<file path="src/rtl/wb_port_sched.sv">
// wb_port_sched: arbitrates the RF write port between single-cycle writebacks and one outstanding load (timeout under WBS_TIMEOUT_EN)
module wb_port_sched #(
  parameter int TIMEOUT_CYCLES = 64,
  parameter int CNT_W = 7
) (
  input  logic       clk,
  input  logic       rst_n,
  input  logic       instr_valid,
  input  logic       wb_en,
  input  logic [1:0] wb_src,
  input  logic [4:0] rd,
  input  logic [4:0] rs1,
  input  logic [4:0] rs2,
  input  logic       mem_rsp_valid,
  output logic [1:0] ru_data_wr_src,
  output logic       ru_wr,
  output logic [4:0] ru_rd,
  output logic       stall,
  output logic       load_pending,
  output logic       load_err
);
  typedef enum logic {IDLE, WAIT_LOAD} state_t;
  state_t state, state_nxt;
  logic [4:0] pend_rd;
  logic busy, rd_nz, hazard, accept, start, rsp_wr, single_wr, tmo;
  if (CNT_W < $clog2(TIMEOUT_CYCLES + 1)) begin : g_cnt_w_check
    $error("CNT_W too narrow for TIMEOUT_CYCLES");
  end
`ifdef WBS_TIMEOUT_EN
  logic [CNT_W-1:0] wait_cnt;
  assign tmo = busy & ~mem_rsp_valid & (wait_cnt == CNT_W'(TIMEOUT_CYCLES - 1));
  // wait counter: cleared on load issue, saturating count while waiting
  always_ff @(posedge clk or negedge rst_n)
    if (!rst_n) wait_cnt <= '0;
    else if (start) wait_cnt <= '0;
    else if (busy && wait_cnt != '1) wait_cnt <= wait_cnt + 1'b1;
  // sticky timeout flag
  always_ff @(posedge clk or negedge rst_n)
    if (!rst_n) load_err <= 1'b0;
    else if (tmo) load_err <= 1'b1;
`else
  assign tmo = 1'b0;
  assign load_err = 1'b0;
`endif
  // hazard detection, port arbitration and next-state selection
  always_comb begin
    busy = state == WAIT_LOAD;
    rd_nz = rd != 5'd0;
    hazard = rs1 == pend_rd || rs2 == pend_rd || (wb_en && rd == pend_rd) ||
             (wb_src == 2'b01 && wb_en && rd_nz) || (mem_rsp_valid && wb_en && rd_nz);
    stall = busy & instr_valid & hazard;
    accept = instr_valid & ~stall;
    start = ~busy & accept & wb_en & rd_nz & (wb_src == 2'b01);
    rsp_wr = busy & mem_rsp_valid;
    single_wr = accept & wb_en & rd_nz & ~wb_src[0];
    ru_wr = rsp_wr | single_wr;
    ru_rd = rsp_wr ? pend_rd : single_wr ? rd : 5'd0;
    ru_data_wr_src = rsp_wr ? 2'b01 : single_wr ? wb_src : 2'b00;
    load_pending = busy;
    state_nxt = busy ? ((mem_rsp_valid || tmo) ? IDLE : WAIT_LOAD) : (start ? WAIT_LOAD : IDLE);
  end
  // state register
  always_ff @(posedge clk or negedge rst_n)
    if (!rst_n) state <= IDLE;
    else state <= state_nxt;
  // destination of the outstanding load
  always_ff @(posedge clk or negedge rst_n)
    if (!rst_n) pend_rd <= 5'd0;
    else if (start) pend_rd <= rd;
endmodule

</file>
<file path="config.mk">
export PLATFORM = asap7
export DESIGN_NAME = wb_port_sched
export DESIGN_NICKNAME = d
export VERILOG_FILES = /design/src/rtl/wb_port_sched.sv
export SDC_FILE = /design/constraint.sdc
export NUM_CORES = 1
export LEC_CHECK = 0
export BUFFER_PORTS_ARGS = -buffer_cell BUFx2_ASAP7_75t_R
export CORE_MARGIN = 1
export CORE_UTILIZATION = 49
export CORNER = TC
export CTS_BUF_LIST = BUFx2_ASAP7_75t_R
export DETAILED_ROUTE_END_ITERATION = 10
export PLACE_DENSITY = 0.83
export SLEW_MARGIN = 30
export SYNTH_ARGS = -nofsm -noshare
export SYNTH_HDL_FRONTEND = slang
export SYNTH_SLANG_ARGS = --single-unit
</file>
<file path="constraint.sdc">
# times in ps, capacitances in fF
create_clock -name clk -period 320 [get_ports clk]
set_input_delay 48 -clock clk [delete_from_list [all_inputs] [get_ports clk]]
set_output_delay 48 -clock clk [all_outputs]
set_load 3 [all_outputs]
</file>
# Yosys cells after proc, flatten, opt, wreduce, memory -nomap -nowiden
# Index checks and enable logic that the tools add are counted.
[classes]
n_eq_ne = 4
n_mux = 7
bitwise_logic = 15
n_reduce_logical = 10
[ops]
columns = ["operator", "count"]
rows = [
  ["$eq A5 B5 Y1", 3],
  ["$and A1 B1 Y1", 11],
  ["$mux W5", 2],
  ["$logic_and A1 B1 Y1", 5],
  ["$reduce_bool A5 Y1", 1],
  ["$logic_or A1 B1 Y1", 4],
  ["$mux W2", 2],
  ["$mux W1", 3],
  ["$not A1 Y1", 3],
  ["$eq A2 B1 Y1 const B", 1],
  ["$or A1 B1 Y1", 1],
]
[word_totals]
reg_bits = 6
inputBits = 22
out_inout_bits = 11
word_cells = 38

# Depth between registers and ports, before layout
[logic_depth]
ltp_word = 14
ltp_mapped = 6
depth_no_buf = 5

# Worst setup path after synthesis
# OpenSTA, ideal clock, no wires.
[synth_timing]
kind = "register to output"
from = "register pend_rd[2]"
to = "output port ru_data_wr_src[1]"
arrival_time_ps = 247.6
required_ps = 272.0
path_slack_ps = 24.4
stages_incl_launch_ff = 6
n_path_buf = 0
cell_sequence = "DFFASRHQNx1 -> XOR2x1 -> AND5x1 -> OR5x1 -> OAI22x1 -> AND3x2"
[synth_between]
elab_chain_cells = 13
[synth_lines]
columns = ["element", "line_no", "source"]
rows = [
  ["from (decl)", "24", "logic [4:0] pend_rd;"],
  ["from (signal assigned)", "69", "else if (start) pend_rd <= rd;"],
  ["$eq A5 B5 Y1", "49", "hazard = rs1 == pend_rd || rs2 == pend_rd || (wb_en && rd == pend_rd) ||"],
  ["$logic_or A1 B1 Y1 or $logic_and A1 B1 Y1 (tied branches)", "49", ""],
  ["$logic_or A1 B1 Y1 * (2 in series)", "49", ""],
  ["$logic_or A1 B1 Y1 *", "50", "(wb_src == 2'b01 && wb_en && rd_nz) || (mem_rsp_valid && wb_en && rd_nz);"],
  ["$and A1 B1 Y1 *", "51", "stall = busy & instr_valid & hazard;"],
  ["$not A1 Y1 *", "52", "accept = instr_valid & ~stall;"],
  ["$and A1 B1 Y1 *", "52", ""],
  ["$and A1 B1 Y1 * (3 in series)", "55", "single_wr = accept & wb_en & rd_nz & ~wb_src[0];"],
  ["$mux W2 * (2 in series)", "58", "ru_data_wr_src = rsp_wr ? 2'b01 : single_wr ? wb_src : 2'b00;"],
  ["to (decl)", "15", "output logic [1:0] ru_data_wr_src,"],
]
# Every way passes the cells marked *; elsewhere a longest branch is shown, timed or not.

# Final worst setup path
[layout_timing]
from = "register pend_rd[2]"
to = "output port ru_rd[3]"
[layout_between]
elab_chain_cells = 13
[layout_lines]
columns = ["element", "line_no", "source"]
rows = [
  ["$eq A5 B5 Y1", "49", ""],
  ["$logic_or A1 B1 Y1 or $logic_and A1 B1 Y1 (tied branches)", "49", ""],
  ["$logic_or A1 B1 Y1 * (2 in series)", "49", ""],
  ["$logic_or A1 B1 Y1 *", "50", ""],
  ["$and A1 B1 Y1 *", "51", ""],
  ["$not A1 Y1 *", "52", ""],
  ["$and A1 B1 Y1 *", "52", ""],
  ["$and A1 B1 Y1 * (3 in series)", "55", ""],
  ["$mux W5 * (2 in series)", "57", "ru_rd = rsp_wr ? pend_rd : single_wr ? rd : 5'd0;"],
  ["to (decl)", "17", "output logic [4:0] ru_rd,"],
]
# Marked as above.

==> qor.yml <==
wl_m4_microns: 30
synth.distinct_cells: 20
wl_per_cell_microns: 1.574
grt_pass1_wl_microns: 377
syn_area_sq_um: 9.054
fillers: 89
clkTransAtPathRegs_ps: 13
cts_tree: "built"
place.gp.congestion: 0.5288
wl_m2_microns: 78
maxCapViolCount: 0
relSlewSlack: 0.7378
first_global_vias: 836
cp_data_arrival_time_ps: 310
drive_gt1_frac: 0.5932
crit_required_ps: 272
gr-total-overflow: 0
crit_chain: "BUFx3, XOR2x2, AND4x1, AO21x2, OAI22x1, AO32x2, BUFx6f"
synth_top_cell_area_share: 0.2512
r2r-end: "pend_rd[4]"
synth_seq_area_share: 0.2512
combPwrFrac: 0.591
clock_skew_ps: 2.177
drt_iter0_drc: 9
cp_max_fo: 7
critPathKind: "register to output port"
setup_tns_ps: -246.4
h-tree-depth: 1
synth-warning-count: 1
hpwl_microns: 183.1
power.density_mw_per_mm2: 8476
portBuffers: 31
power_frac_clock: 0.145
clk_path_buf_depth: 2
status: "finished with violations"
startpoint_type: "register"
whs_ps: 4.684
first_pass_iters: 2
setup_slack_ps: -38.22
drt-total-wl_microns: 233
hold_viol: 0
hp-class: "input port to async pin"
clockRootBuffer: "BUFx2"
sw_frac_of_total: 0.3334
yosysTopAreaCell: "DFFASRHQNx1"
clock-sinks: 6
avgSynthCellArea_sq_um: 0.1293
cts_buffers: 3
cp.buffers_inverters: 2
fin_nets: 142
area_growth_pct: 54.11
antenna_cells: 0
dr_wl_m3_microns: 111
fin_crit_ps: 358.2
power_leakage_uw: 0.01185
place_ws_ps: 0.1664
p_switching_uw: 39.43
fp.dieW_microns: 6.298
dp_cells: 140
num_rows: 15
postRouteAntennaNets: 0
dieArea_sq_um: 39.66
cp-end-kind: "output port"
cpPeakStageDelay_ps: 71
path_delay_family: "compound AO/OA/AOI/OAI gates"
worst_r2r_path_depth: 3
maxSlewViolCount: 0
setup_viol: 7
track_usage: 0.07541
design.core.area_sq_um: 17.28
syn_inst: 70
post-route-period-util: 1.119
top_level_ports: 33
drc_errors: 0
start_util: 0.5240
grt_max_degree: 11
vias: 828
r2r-start: "load_pending"
fmax_mhz: 2792
clkLatencyLatePin_ps: 36
peakVddDrop_mv: 3.189
p_seq_frac: 0.264
p_int_uw: 78.82
via_per_inst: 5.595
rsz0062_at_grt: "yes"
finalNonFillerCells: 148
synth_area_leaders: "DFFASRHQNx1 (25%), XOR2x2 (19%), XOR2x1 (7.7%)"
tightest_slew_ps: 83.91
synth-seq-cells: 6
cts_hold_buf: 0
cp_slowest_cell: "DFFASRHQNx1"
die_h_microns: 6.298
violations: "setup timing"
r2r_setup_slack_ps: 140
-- layer usage --
layer  GRT usage  share of wire
M2        0.1417           0.33
M3        0.1478           0.48
M4       0.03299           0.13
M5       0.04742          0.056
M6             0              0
M7             0              0
-- area by class of cell --
class / instances / area [sq um] / area share
multi-input combinational: 51 / 6.138 / 0.4399
timing repair buffer: 42 / 3.747 / 0.2685
sequential: 6 / 2.274 / 0.1630
tap: 30 / 0.8748 / 0.06270
inverter: 9 / 0.3937 / 0.02821
tie: 7 / 0.3062 / 0.02194
clock buffer: 3 / 0.2187 / 0.01567
-- Yosys cell counts --
cell,count
TIELOx1,1
TIEHIx1,1
AO32x2,5
OAI22x1,1
XOR2x1,4
OA21x2,3
NAND2x1,2
AND5x1,2
AO21x2,1
AND2x2,4
AO21x1,7
OR5x1,3
AND4x1,2
BUFx3,1
BUFx2,1
AND3x2,1
NOR2x1,5
INVx1,9
DFFASRHQNx1,6
XOR2x2,11
-- through the flow --
step	area (sq um)	total power, uW	utilization
floorplan	9.273	73.86	-
global placement	12.77	91.45	0.7392
detailed placement	12.77	92.12	0.7392
CTS	13.79	116.5	0.7983
global route	13.95	122.0	0.8076
finish	13.95	118.3	0.8076
-- registers in the layout, summed over array words and instances (netlist names) --
signal,count
load_pending,1
pend_rd,5
-- kinds of logic (layout without fill, tap and decap cells) --
family | count (synthesis) | after routing | share of synthesized area
and+or+nand+nor | 19 | 19 | 0.2045
AOI/OAI and AO/OA | 17 | 17 | 0.2013
buffers and inverters | 11 | 54 | 0.06119
other | 2 | 7 | 0.009662
DFF | 6 | 6 | 0.2512
xor gates and xnor gates | 15 | 15 | 0.2721
-- worst max path at each step --
stage	slack, ps	start	cells after the start	endpoint
finish	-38	pend_rd[2]	7	ru_rd[3]
global route	-46	pend_rd[2]	7	ru_rd[1]
CTS	-35	pend_rd[4]	7	ru_rd[0]
detailed placement	0.2	pend_rd[4]	6	ru_rd[1]
global placement	2	pend_rd[2]	6	ru_rd[1]
floorplan	24	pend_rd[2]	5	ru_data_wr_src[1]
-- power by group through the flow --
stage	Clock, uW	Sequential, uW	Combinational, uW
after floorplan	0	33.7	40.2
after global placement	0	33.0	58.4
after detailed placement	0	33.3	58.8
after CTS	17.2	31.4	68.0
after global routing	17.9	31.8	72.3
final	17.2	31.2	69.9
-- layout by cell type, fill, tap and decap left out --
| master | count |
|---|---|
| BUFx2 | 26 |
| BUFx3 | 12 |
| XOR2x2 | 11 |
| INVx1 | 9 |
| AO21x1 | 7 |
| BUFx6f | 7 |
| DFFASRHQNx1 | 6 |
| TIEHIx1 | 6 |
| NOR2x1 | 5 |
| AO32x2 | 5 |
| AND2x2 | 4 |
| XOR2x1 | 4 |
| OR5x1 | 3 |
| OA21x2 | 3 |
| AND4x1 | 2 |
| AND5x1 | 2 |
| NAND2x1 | 2 |
| AO21x2 | 1 |
| OAI22x1 | 1 |
| AND3x2 | 1 |
| TIELOx1 | 1 |
-- what timing repair did --
action / CTS / global route
cloned: 0 / 0
pin swaps: 16 / 2
setup endpoints to repair: 7 / 8
setup buffers: 4 / 1
gates resized for setup: 13 / 2
Note: power is estimated with default switching activity, not from simulation.
